--- src/rtl/irq_arbiter_pkg.sv ---
// irq_arbiter_pkg: cause codes, privilege encodings and FSM states shared by the interrupt arbiter
package irq_arbiter_pkg;

    localparam logic [4:0] IRQ_SSI = 5'd1;
    localparam logic [4:0] IRQ_MSI = 5'd3;
    localparam logic [4:0] IRQ_STI = 5'd5;
    localparam logic [4:0] IRQ_MTI = 5'd7;
    localparam logic [4:0] IRQ_SEI = 5'd9;
    localparam logic [4:0] IRQ_MEI = 5'd11;

    localparam logic [1:0] PRIV_U = 2'b00;
    localparam logic [1:0] PRIV_S = 2'b01;
    localparam logic [1:0] PRIV_M = 2'b11;

    typedef enum logic [1:0] {ST_IDLE, ST_REQ, ST_HOLD} state_t;

endpackage

--- src/rtl/irq_arbiter_if.sv ---
// irq_arbiter_if: interrupt request/ack handshake between the arbiter (master) and trap logic (slave)
interface irq_arbiter_if;

    logic       irq_req;
    logic [4:0] irq_cause;
    logic       irq_to_s;
    logic       irq_timeout;
    logic       trap_ack;
    logic       exc_taken;

    modport master (output irq_req, irq_cause, irq_to_s, irq_timeout, input trap_ack, exc_taken);
    modport slave  (input irq_req, irq_cause, irq_to_s, irq_timeout, output trap_ack, exc_taken);

endinterface

--- src/rtl/irq_arbiter_prio_enc.sv ---
// irq_arbiter_prio_enc: fixed RISC-V priority pick (MEI, MSI, MTI, SEI, SSI, STI) over enabled candidates
module irq_arbiter_prio_enc
    import irq_arbiter_pkg::*;
(
    input  logic [31:0] cand,
    input  logic [31:0] cand_s,
    output logic        valid,
    output logic [4:0]  cause,
    output logic        to_s
);

    // highest-priority candidate wins; to_s follows the winner's delegation
    always_comb begin
        cause = cand[IRQ_MEI] ? IRQ_MEI :
                cand[IRQ_MSI] ? IRQ_MSI :
                cand[IRQ_MTI] ? IRQ_MTI :
                cand[IRQ_SEI] ? IRQ_SEI :
                cand[IRQ_SSI] ? IRQ_SSI : IRQ_STI;
        valid = |cand;
        to_s  = |(cand_s & (32'd1 << cause));
    end

endmodule

--- src/rtl/irq_arbiter.sv ---
// irq_arbiter: arbitrates pending interrupts and sequences req/ack delivery to trap logic; IRQ_SYNC_EN adds 2-flop sync on meip/seip
module irq_arbiter
    import irq_arbiter_pkg::*;
#(
    parameter int HOLD_CYCLES = 2,
    parameter int REQ_TIMEOUT = 64
) (
    input  logic        clk,
    input  logic        rst,
    input  logic        stall,
    input  logic        msip,
    input  logic        mtip,
    input  logic        meip,
    input  logic        ssip,
    input  logic        stip,
    input  logic        seip,
    input  logic [31:0] mie,
    input  logic [31:0] mideleg,
    input  logic        mstatus_mie,
    input  logic        mstatus_sie,
    input  logic [1:0]  priv,
    irq_arbiter_if.master bus,
    output logic        wfi_wake
);

    localparam int HW = HOLD_CYCLES > 1 ? $clog2(HOLD_CYCLES) : 1;
    localparam int TW = REQ_TIMEOUT > 1 ? $clog2(REQ_TIMEOUT) : 1;

    logic          meip_s, seip_s;
    logic [31:0]   pend, act, cand, cand_s;
    logic          m_en, s_en;
    logic          win_valid, win_to_s;
    logic [4:0]    win_cause;
    state_t        state;
    logic [HW-1:0] hcnt;
    logic [TW-1:0] tcnt;

`ifdef IRQ_SYNC_EN
    logic [1:0] meip_q, seip_q;

    // two-flop synchronisers for the asynchronous PLIC/UART lines
    always_ff @(posedge clk) begin
        if (rst) begin
            meip_q <= '0;
            seip_q <= '0;
        end else begin
            meip_q <= {meip_q[0], meip};
            seip_q <= {seip_q[0], seip};
        end
    end

    assign meip_s = meip_q[1];
    assign seip_s = seip_q[1];
`else
    assign meip_s = meip;
    assign seip_s = seip;
`endif

    // mip image, per-privilege global enables and the enabled candidate sets
    always_comb begin
        pend   = {20'b0, meip_s, 1'b0, seip_s, 1'b0, mtip, 1'b0, stip, 1'b0, msip, 1'b0, ssip, 1'b0};
        act    = pend & mie;
        m_en   = priv != PRIV_M || mstatus_mie;
        s_en   = priv == PRIV_U || (priv == PRIV_S && mstatus_sie);
        cand_s = act & mideleg & {32{s_en}};
        cand   = (act & ~mideleg & {32{m_en}}) | cand_s;
        wfi_wake = |act;
    end

    irq_arbiter_prio_enc u_enc (
        .cand   (cand),
        .cand_s (cand_s),
        .valid  (win_valid),
        .cause  (win_cause),
        .to_s   (win_to_s)
    );

    // delivery FSM: latch a winner, hold it until ack/exception/timeout, then back off
    always_ff @(posedge clk) begin
        if (rst) begin
            state           <= ST_IDLE;
            bus.irq_req     <= 1'b0;
            bus.irq_cause   <= '0;
            bus.irq_to_s    <= 1'b0;
            bus.irq_timeout <= 1'b0;
            hcnt            <= '0;
            tcnt            <= '0;
        end else if (!stall) begin
            bus.irq_timeout <= 1'b0;
            case (state)
                ST_IDLE: if (win_valid && !bus.exc_taken) begin
                    state         <= ST_REQ;
                    bus.irq_req   <= 1'b1;
                    bus.irq_cause <= win_cause;
                    bus.irq_to_s  <= win_to_s;
                    tcnt          <= '0;
                end
                ST_REQ: if (bus.trap_ack) begin
                    state       <= ST_HOLD;
                    bus.irq_req <= 1'b0;
                    hcnt        <= '0;
                end else if (bus.exc_taken) begin
                    state       <= ST_IDLE;
                    bus.irq_req <= 1'b0;
                end else if (tcnt == TW'(REQ_TIMEOUT - 1)) begin
                    state           <= ST_IDLE;
                    bus.irq_req     <= 1'b0;
                    bus.irq_timeout <= 1'b1;
                end else begin
                    tcnt <= tcnt + 1'b1;
                end
                ST_HOLD: if (hcnt == HW'(HOLD_CYCLES - 1)) state <= ST_IDLE;
                         else hcnt <= hcnt + 1'b1;
                default: state <= ST_IDLE;
            endcase
        end
    end

endmodule
--- src/flat_wrapper.sv ---
// flat-port wrapper written by rule: the top's interface ports become plain ports
module irq_arbiter_flat import irq_arbiter_pkg::*;
#(
    parameter int HOLD_CYCLES = 2,
    parameter int REQ_TIMEOUT = 64
)
  (clk, rst, stall, msip, mtip, meip, ssip, stip, seip, mie, mideleg, mstatus_mie, mstatus_sie, priv, wfi_wake, bus_irq_req, bus_irq_cause, bus_irq_to_s, bus_irq_timeout, bus_trap_ack, bus_exc_taken);
  irq_arbiter_if bus_i ();
  input  logic clk;
  input  logic rst;
  input  logic stall;
  input  logic msip;
  input  logic mtip;
  input  logic meip;
  input  logic ssip;
  input  logic stip;
  input  logic seip;
  input  logic [31:0] mie;
  input  logic [31:0] mideleg;
  input  logic mstatus_mie;
  input  logic mstatus_sie;
  input  logic [1:0] priv;
  output logic wfi_wake;
  output wire logic [$bits(bus_i.irq_req)-1:0] bus_irq_req;
  output wire logic [$bits(bus_i.irq_cause)-1:0] bus_irq_cause;
  output wire logic [$bits(bus_i.irq_to_s)-1:0] bus_irq_to_s;
  output wire logic [$bits(bus_i.irq_timeout)-1:0] bus_irq_timeout;
  input wire logic [$bits(bus_i.trap_ack)-1:0] bus_trap_ack;
  input wire logic [$bits(bus_i.exc_taken)-1:0] bus_exc_taken;
  assign bus_irq_req = bus_i.irq_req;
  assign bus_irq_cause = bus_i.irq_cause;
  assign bus_irq_to_s = bus_i.irq_to_s;
  assign bus_irq_timeout = bus_i.irq_timeout;
  assign bus_i.trap_ack = bus_trap_ack;
  assign bus_i.exc_taken = bus_exc_taken;
  irq_arbiter #(.HOLD_CYCLES(HOLD_CYCLES), .REQ_TIMEOUT(REQ_TIMEOUT)) u_core (.clk(clk), .rst(rst), .stall(stall), .msip(msip), .mtip(mtip), .meip(meip), .ssip(ssip), .stip(stip), .seip(seip), .mie(mie), .mideleg(mideleg), .mstatus_mie(mstatus_mie), .mstatus_sie(mstatus_sie), .priv(priv), .bus(bus_i), .wfi_wake(wfi_wake));
endmodule
--- config.mk ---
export PLATFORM = ihp-sg13g2
export DESIGN_NAME = irq_arbiter_flat
export DESIGN_NICKNAME = d
export VERILOG_FILES = /design/src/rtl/irq_arbiter_pkg.sv /design/src/rtl/irq_arbiter_if.sv /design/src/rtl/irq_arbiter_prio_enc.sv /design/src/rtl/irq_arbiter.sv /design/src/flat_wrapper.sv
export SDC_FILE = /design/constraint.sdc
export NUM_CORES = 1
export LEC_CHECK = 0
export BUFFER_PORTS_ARGS = -buffer_cell sg13g2_buf_2
export CORE_UTILIZATION = 39
export CTS_CLUSTER_SIZE = 4
export DETAILED_ROUTE_END_ITERATION = 10
export PLACE_DENSITY = 0.87
export SLEW_MARGIN = 40
export SYNTH_ARGS = -nofsm -noshare
export SYNTH_HDL_FRONTEND = slang
export SYNTH_SLANG_ARGS = --single-unit
--- constraint.sdc ---
create_clock -name clk -period 1.5 [get_ports clk]
set_clock_uncertainty 0.15 [all_clocks]
set_input_delay 0.15 -clock clk [delete_from_list [all_inputs] [get_ports clk]]
set_output_delay 0.15 -clock clk [all_outputs]
set_load 0.01 [all_outputs]
* Yosys cells after proc, flatten, opt, wreduce, memory -nomap -nowiden
Cells that the tools add are included.
** Storage, ports and cells
- Bits of input ports :: 79
- Output and inout bits :: 9
- Logic and storage cells :: 76
- Flip-flop bits (word level) :: 17
** Cells by class
- Equal/unequal tests :: 12
- Multiplexer cells :: 28
- Shifts and indexed selects :: 1
- Add/subtract/negate cells :: 2
- Bitwise logic cells :: 9
- Reductions and logical operators :: 17
** Operator list (number)
- $and A32 B32 Y32 :: 5
- $reduce_or A32 Y1 :: 3
- $and A12 B32 Y32 :: 1
- $not A32 Y32 :: 1
- $or A32 B32 Y32 :: 1
- $shl A1 B5 Y32 const A :: 1
- $mux W6 :: 4
- $mux W5 :: 4
- $pmux W6 S2 :: 1
- $mux W1 :: 10
- $mux W2 :: 5
- $ne A2 B2 Y1 const B :: 5
- $reduce_and A4 Y1 :: 2
- $add A6 B1 Y6 const B :: 1
- $eq A6 B6 Y1 const B :: 1
- $pmux W2 S3 :: 1
- $reduce_and A3 Y1 :: 2
- $reduce_and A6 Y1 :: 1
- $eq A2 B1 Y1 const B :: 2
- $logic_not A2 Y1 :: 2
- $ne A2 B1 Y1 const B :: 2
- $ne A4 B3 Y1 const B :: 1
- $pmux W1 S2 :: 2
- $reduce_bool A2 Y1 :: 2
- other kinds (7) :: 9

* Depth between registers and ports, before layout
Gate-level depths: netlist of the first run.
- Depth in word-level cells :: 13
- Gate-level depth with buffers :: 9
- Depth with buffers taken out :: 7

* By module
Synthesis of the first run repeated with hierarchy kept, for this count alone.
** Unflattened totals
- Cell total of the unflattened synthesis :: 168
- Area total of the unflattened synthesis :: 2262.3 µm²
** Modules (own cells, without submodules)
- irq_arbiter :: seq. area each 832.8 µm², cells an instance 135, area an instance 1912.2 µm², times used 1
- irq_arbiter_prio_enc :: seq. area each 0.0 µm², cells an instance 33, area an instance 350.1 µm², times used 1

* Least setup slack after synthesis of the first run
Ideal clock, no wire load.
- Kind :: input to register
- From :: in priv[1]
- To :: reg u_core.tcnt[1]
- Arrival time :: 1315 ps
- Library setup time :: 124 ps
- Slack :: -89 ps
- Stages on the path :: 8
- Buffers on the path :: 1
- Data required time :: 1226 ps
- Cell sequence :: buf_8 nand3b_1 and4_1 nor4_2 nand4_1 o21ai_1 o21ai_1 a21oi_1
** On the way
- Word-level cells in the longest chain between the ends :: 9
- Elaborated cells between the ends (all ways) :: 13
- Classes of those cells :: eq/ne: 3; bitwise: 3; reduce/logical: 7
** Ends and longest elaborated chain
- start, declared :: RTL line flat_wrapper.sv:22 : input logic [1:0] priv;
- $eq A2 B1 Y1 :: RTL line irq_arbiter.sv:64 : s_en = priv == PRIV_U || (priv == PRIV_S && mstatus_sie);
- $logic_and A1 B1 Y1 :: RTL line irq_arbiter.sv:64
- $logic_or A1 B1 Y1 :: RTL line irq_arbiter.sv:64
- $and A32 B32 Y32 :: RTL line irq_arbiter.sv:65 : cand_s = act & mideleg & {32{s_en}};
- $or A32 B32 Y32 * :: RTL line irq_arbiter.sv:66 : cand = (act & ~mideleg & {32{m_en}}) | cand_s;
- $reduce_or A32 Y1 * :: RTL line irq_arbiter_prio_enc.sv:19 : valid = |cand;
- $logic_and A1 B1 Y1 * :: RTL line irq_arbiter.sv:91 : ST_IDLE: if (win_valid && !bus.exc_taken) begin
- $ne A2 B1 Y1 (no line) *
- $reduce_and A6 Y1 (no line) *
- end signal, assigned :: RTL line irq_arbiter.sv:110 : tcnt <= tcnt + 1'b1;
- end, declared :: RTL line irq_arbiter.sv:36 : logic [TW-1:0] tcnt;
Every way passes the cells marked *; elsewhere a longest branch is shown, timed or not.
A chain may end at the register's enable or synchronous reset.

* Worst setup path in the final report of the first run
- From :: in mstatus_mie
- To :: reg u_core.tcnt[1]
** On the way
- Word-level cells in the longest chain between the ends :: 7
** Ends and longest elaborated chain
- start, declared :: RTL line flat_wrapper.sv:20 : input logic mstatus_mie;
- $logic_or A1 B1 Y1 :: RTL line irq_arbiter.sv:63 : m_en = priv != PRIV_M || mstatus_mie;
- $and A32 B32 Y32 :: RTL line irq_arbiter.sv:66
- $or A32 B32 Y32 :: RTL line irq_arbiter.sv:66
- $reduce_or A32 Y1 :: RTL line irq_arbiter_prio_enc.sv:19
- $logic_and A1 B1 Y1 :: RTL line irq_arbiter.sv:91
- $ne A2 B1 Y1 (no line)
- $reduce_and A6 Y1 (no line)
Every way passes these cells.

==> results.md, run 1 <==
- Status: finished with violations
- Failing checks: negative hold slack
- Tap Count: 0
- DRC: 0
- R2r startpoint: u_core.tcnt[0]
- Post-synthesis register bit count: 16
- Period utilization: just under 100%
- Largest net degree at the start of global routing: 9
- Critical R2R Capture: u_core.tcnt[4]
- Grt total ovfl: 0
- Final Non-Filler Cells: between 200 and 250
- Vias in the first global route: 1202
- Hold path depth: 2
- CTS tree: done
- Max clock buf depth: 2
- Worst setup SP type: input port
- VDD IR max: about 2.3 mV
- DP Wirelength: about 3500 um
- Min Tclk post-route: about 1.5 ns
- GRT Total Usage: under 10%
- Hold WC Path Type: input port to flop
- Most frequent cells in the layout: buf_2, buf_1, dfrbpq_1, tiehi
- IO Count: 88
- Clock slew at reported path FFs: 0.04 ns
- Unique masters post-synth: 29
- First-pass iteration count of the detailed router: 4
- Synthesized area per cell: between 10 and 15 um^2
- Root buf cell: buf_4
- Total clock sinks: 16
- Clock Latency Late Sink: about 0.18 ns
- CORE AREA: 4830 um^2
- Beginning of the critical path: mstatus_mie
- Inst Count DP: about 220
- Detailed Route WL: ~4400 um
- WS Path Type: input port to flop
- Routed WL per cell: roughly 19 um
- Worst Tran Pin Value: 0.195 ns
- CTS H-tree depth: 2
- Data required, critical path: between 1 and 1.5 ns
- Global-route wire length before repair: ~7000 um
- Hold Path Origin: rst
- Vias: between 1000 and 1500
- Die height: 107 um
- Initial drt markers: 57
- Primary FF master, synth: dfrbpq_1
- Most common cell after layout, fill and taps aside: buf_2
- Relative slew slack: just over 90%
- Setup violators final: 0
- Fmax: roughly 690 MHz
- DR vias/cell: 5.54
- Hold EP: u_core.state[1]
- CP Data Arrival Time: around 1.4 ns
- Crit. End Element: flop
- R2R cell count: 6
- Final hold violations: 2
- Power per cell area: around 360 nW/um^2
- Maxcap violations: 0
- Routed Antenna Nets: 0
- Final GP Congestion: between 0.4 and 0.5
- Hold_buf cts: 0
- Layout cell share with drive strength beyond 1: a little over a fifth
- Nets: around 310
- Fillers: roughly 280
- Synthesized area: around 2000 um^2
- Reg2reg setup slack: ~0.15 ns
- Inserted Diodes: 0
- Setup TNS: 0 ns
- CTS buffer count: 5
- Post-synthesis sequential area ratio: around two fifths
- Initial antenna violation count: 0
- Layout area overhead: 35.6%
- Final Slew Violations: 0
- Die area: between 10000 and 15000 um^2
- Max-fanout violation count: 0
- Synth warnings: 1
- Hold slack: -0.00388 ns
- Total power: slightly below 1 mW
- DIE WIDTH: between 100 and 150 um
- Synthesized instance count: approximately 150
- # rows: 18
- Initial core utilization: about two fifths
- Critical-path maximum fanout: 6
- LEAKAGE: approximately 140 nW
- PortBufs: 34
-- metal layers --
metal	wire (um)	vias to the layer above	track usage [%]	part of all wire (%)
Metal5	0	-	0	0
Metal4	176	0	0	4.0
Metal3	1590	45	7.62	36
Metal2	2600	528	15.3	60
Metal1	-	678	-	-
-- report_power, final --
part | internal [mW] | total (mW) | switching [mW]
clock network | 0.122 | 0.219 | 0.0970
registers | 0.596 | 0.602 | 0.00594
logic | 0.0792 | 0.159 | 0.0793
total | 0.797 | 0.979 | 0.182
-- worst max-delay path, stage by stage --
cell and delay [ns]:
buf_2 0.06, nand3b_1 0.16, and4_2 0.14, nor4_2 0.17
nand4_1 0.13, buf_2 0.11, buf_2 0.08, o21ai_1 0.10
buf_2 0.14, o21ai_1 0.07, a21oi_1 0.07
-- worst max-delay path by stage --
stage,end,slack [ns],depth (start not counted)
finish,u_core.tcnt[1],0.04,11
CTS,u_core.tcnt[1],0.05,11
global placement,u_core.tcnt[5],-0.11,11
floorplan,u_core.tcnt[0],-0.03,8
detailed placement,u_core.tcnt[1],-0.13,11
global route,u_core.tcnt[1],-0.04,11
-- synthesized netlist by cell type (all sizes together) (2+ instances only) --
library cell,instances,share of area [%]
dfrbpq,16,39
a21oi,15,6.8
o21ai,15,6.8
nor2b,14,6.4
nor2,11,4.0
inv,8,2.2
nand2,8,2.9
nor3,8,3.6
nand2b,7,3.2
nand3,7,3.2
and4,4,3.0
buf,4,2.5
nand4,4,2.2
nor4,4,2.7
a22oi,3,1.6
and2,3,1.4
nand3b,3,1.9
a221oi,2,1.5
or2,2,0.91
or3,2,1.3
-- what timing repair did --
item                                    in CTS  in global routing
setup buffers                                0                  4
resized for setup                            0                  5
endpoints found under the setup margin       0                  9
-- kinds of logic (layout without fill, tap and decap cells) --
| kind of cell | after synthesis | count (layout) | synth area share (%) |
|---|---|---|---|
| other cells | 2 | 17 | 0.726 |
| buf+inv | 12 | 78 | 4.63 |
| simple gates | 78 | 78 | 37.2 |
| flops | 16 | 16 | 39.2 |
| mux | 1 | 1 | 0.907 |
| compound gates | 36 | 36 | 17.3 |
-- stage by stage --
stage,util [%],hold WS (ns),setup WS (ns),cell area [um^2]
after global placement,53.4,0.133,-0.106,2580
after global routing,56.1,0.00835,-0.0370,2710
after floorplan,-,0.0558,-0.0345,2130
after detailed placement,53.4,0.134,-0.135,2580
final,56.1,-0.00388,0.0419,2710
after CTS,54.9,0.000150,0.0478,2650
-- sequential cells by signal (all words and copies together), names as in the netlist --
| name | flops |
|---|---|
| u_core.hcnt | 1 |
| u_core.state | 2 |
| u_core.bus.irq_to_s | 1 |
| u_core.bus.irq_req | 1 |
| u_core.bus.irq_cause | 4 |
| u_core.bus.irq_timeout | 1 |
| u_core.tcnt | 6 |
-- layout make-up --
| type | count | area (um^2) | area share [%] |
|---|---|---|---|
| multi-input cells | 115 | 1120 | 41.2 |
| repair buffers | 65 | 572 | 21.1 |
| flip-flops and latches | 16 | 784 | 28.9 |
| inverters | 8 | 43.5 | 1.61 |
| clock buffers | 5 | 72.6 | 2.68 |
| tie cells | 17 | 123 | 4.55 |
No activity file was read; power rests on OpenSTA's default activity.
==> inputs of run 2 (changes only) <==
ABC_AREA = 1   (was not set)
BUFFER_PORTS_ARGS = not set   (was -buffer_cell sg13g2_buf_2)
CORE_UTILIZATION = 57   (was 39)
DONT_BUFFER_PORTS = 1   (was not set)
==> results.md, run 2 <==
- DIE WIDTH: 97.9 um (-8.2%)
- Commonest cells in the netlist: nand2_1, nor2_1, inv_1
- WS Path Type: flop to flop
- Detailed Route WL: 4260 um (-2.5%)
- Primary FF master, synth: dfrbpq_1
- Post-place setup slack: 0.125 ns (+0.260 ns)
- Fmax: 754 MHz (+10%)
- Most frequent cells in the layout: nand2_1, nor2_1, inv_1, nand3_1
- # rows: 16 (-2)
- Relative slew slack: 91.7% (-0.54 points)
- Synthesized instance count: 196 (+35%)
- Status: complete, no violations
- Die area: 9580 um^2 (-16%)
- Cell depth of the worst setup path: 9 (-2)
- VDD IR max: 4.60 mV (+96%)
- DR vias/cell: 5.54 (about the same)
- Share of the synthesized area in the top cell type: 34.8% (-4.4 points)
- Slowest stage delay, CP: 0.21 ns (+0.04 ns)
- Fillers: 189 (-33%)
- Switching Fraction: 20.7% (+2.1 points)
- Worst setup SP type: flop
- Global-route wire length before repair: 7150 um (+2.2%)
- Crit. End Element: flop
- Total clock sinks: 16 (unchanged)
- Worst Setup EP: u_core.state[1]
- Max FFs per register: 6 (unchanged)
- Routed Antenna Nets: 0 (unchanged)
- PortBufs: 0 (-100%)
- Worst path buffer plus inverter count: 1 (-3)
- Nets: 303 (-1.3%)
- Inserted Diodes: 0 (unchanged)
- Hold Path Origin: bus_exc_taken
- Post-CTS Setup Bufs: 0 (unchanged)
- CTS buffer count: 5 (unchanged)
- LEAKAGE: 90.4 nW (-37%)
- Post-synthesis sequential area ratio: 34.8% (-4.4 points)
- CORE AREA: 3770 um^2 (-22%)
- GRT Total Usage: 6.91% (+1.4 points)
- First-pass iteration count of the detailed router: 4 (unchanged)
- Grt total ovfl: 0 (unchanged)
- Int Pwr: 720 uW (-9.7%)
- CTS tree: done
- Initial core utilization: 59.8% (+18 points)
- Initial antenna violation count: 0 (unchanged)
- Area contributors post-synth: dfrbpq_1, nand2_1, nor2_1
- Vias in the first global route: 1228 (+2.2%)
- Max clock buf depth: 2 (unchanged)
- Post-synthesis register bit count: 16 (unchanged)
- Min Tclk post-route: 1.33 ns (-0.132 ns)
- Slowest stage cell, crit path: dfrbpq_1
- RSZ-0062 raised after global routing: false
- Synth warnings: 1 (unchanged)
- R2R cell count: 9 (+3)
- Final design utilization: 66.3% (+10 points)
- Cell taking the most area after synthesis: dfrbpq_1
- Critical-path maximum fanout: 4 (-2)
- Clock power share: 17.0% (-5.4 points)
- Setup ws final: 0.174 ns (+0.132 ns)
- Hold slack: 0.00163 ns (+0.00551 ns)
- Setup TNS: 0 ns (unchanged)
- Setup violators final: 0 (unchanged)
- R2r startpoint: u_core.tcnt[0]
- Layout cell share with drive strength beyond 1: 12.2% (-9.1 points)
- Final hold violations: 0 (-2)
- Beginning of the critical path: u_core.tcnt[0]
- CP Data Arrival Time: 1.23 ns (-0.13 ns)
- Clock Latency Late Sink: 0.19 ns (about the same)
- CTS H-tree depth: 2 (unchanged)
- Max-fanout violation count: 0 (unchanged)
- Comb power frac: 15.3% (-0.9 points)
- Routed WL per cell: 19.2 um (-0.72%)
- P_sw: 188 uW (+3.4%)
- Reg with most FFs: u_core.tcnt
- CP top delay family: simple AND/OR/NAND/NOR gates
- Data required, critical path: 1.41 ns (about the same)
- Synthesized area per cell: 11.5 um^2 (-17%)
- Unique masters post-synth: 20 (-31%)
- DRC: 0 (unchanged)
- CP Cell Sequence: nand2_1, nor2_2, nand2_2, nor3_2, nand2b_1, o21ai_1, inv_1, nand3_1, a21oi_1
- IO Count: 88 (unchanged)
- Vias: 1229 (-1.8%)
- Final Slew Violations: 0 (unchanged)
- Tap Count: 0 (unchanged)
- Final GP Congestion: 0.568 (+15%)
- Die height: 97.9 um (-8.2%)
- Maxcap violations: 0 (unchanged)
- Reg power frac: 67.8% (+6.4 points)
- DP Wirelength: 3540 um (about the same)
- Top flop regs: u_core.tcnt: 6 flops, u_core.bus.irq_cause: 4 flops, u_core.state: 2 flops
- Reg2reg setup slack: 0.17 ns (+0.02 ns)
- Worst Tran Pin Value: 0.209 ns (+0.0136 ns)
- Power per cell area: 363 nW/um^2 (+0.43%)
- Leading cell type by number of instances after synthesis: nand2_1
- Root buf cell: buf_2
- Layout area overhead: 11.0%
- Largest net degree at the start of global routing: 10 (+1)
- Synthesized area: 2260 um^2 (+13%)
- Initial drt markers: 54 (-5.3%)
- Clock slew at reported path FFs: 0.05 ns (about the same)
- Critical R2R Capture: u_core.state[1]
- Period utilization: 88.4% (-8.8 points)
- Most common cell after layout, fill and taps aside: nand2_1
- Hold WC Path Type: input port to flop
run 2: final cells by class:
class                      instances  area [um^2]  share of cell area (%)
multi-input combinational        152         1320                    52.8
sequential                        16          784                    31.3
inverter                          24          134                    5.36
tie                               17          123                    4.93
timing repair buffer               8         94.3                    3.77
clock buffer                       5         45.4                    1.81
run 2: how the worst min path moves through the flow:
| stage | to | depth (start not counted) | slack [ns] |
|---|---|---|---|
| after floorplan | u_core.bus.irq_timeout | 2 | 0.11 |
| after global placement | u_core.bus.irq_cause[0] | 1 | 0.06 |
| after detailed placement | u_core.tcnt[4] | 1 | 0.06 |
| after CTS | u_core.bus.irq_cause[2] | 3 | 0.004 |
| after global routing | u_core.bus.irq_cause[2] | 3 | 0.004 |
| final | u_core.bus.irq_cause[2] | 3 | 0.002 |
run 2: cell families (layout without fill, tap and decap cells):
kind of cell,count (synthesis),count (layout),share of synthesized area (%)
simple gates,127,127,47.5
flops,16,16,34.8
buf+inv,26,37,6.60
compound gates,25,25,10.5
other cells,2,17,0.644
run 2: stage by stage:
step / power (mW) / instances / area, um^2
2_1_floorplan: 0.725 / 211 / 2360
3_3_place_gp: 0.743 / 212 / 2370
3_5_place_dp: 0.750 / 212 / 2370
5_1_grt: 0.951 / 222 / 2500
4_1_cts: 0.908 / 221 / 2480
6_report: 0.908 / 222 / 2500
run 2: worst register-to-register path: stages, from the launching register on:
cell and delay, ns:
dfrbpq_1 0.21, nand2_1 0.13, nor2_2 0.09, nand2_2 0.07
nor3_2 0.09, nand2b_1 0.11, o21ai_1 0.13, inv_1 0.07
nand3_1 0.08, a21oi_1 0.07
run 2: per-layer routing:
layer / global-route usage [%] / wire [um] / vias up
Metal1: - / - / 669
Metal2: 18.2 / 2360 / 528
Metal3: 10.4 / 1760 / 32
Metal4: 0 / 139 / 0
Metal5: 0 / 0 / -
run 2: timing repair:
action	in CTS	in global routing
hold buffers	4	0
gates resized for setup	0	3
endpoints found under the setup margin	0	7
hold endpoints to repair	9	0
run 2: power by group through the flow:
stage          sequential (mW)  clock, mW  combinational (mW)
3_5_place_dp             0.624          0               0.126
3_3_place_gp             0.623          0               0.119
2_1_floorplan            0.620          0               0.104
4_1_cts                  0.616      0.156               0.136
6_report                 0.616      0.154               0.139
5_1_grt                  0.617      0.176               0.157
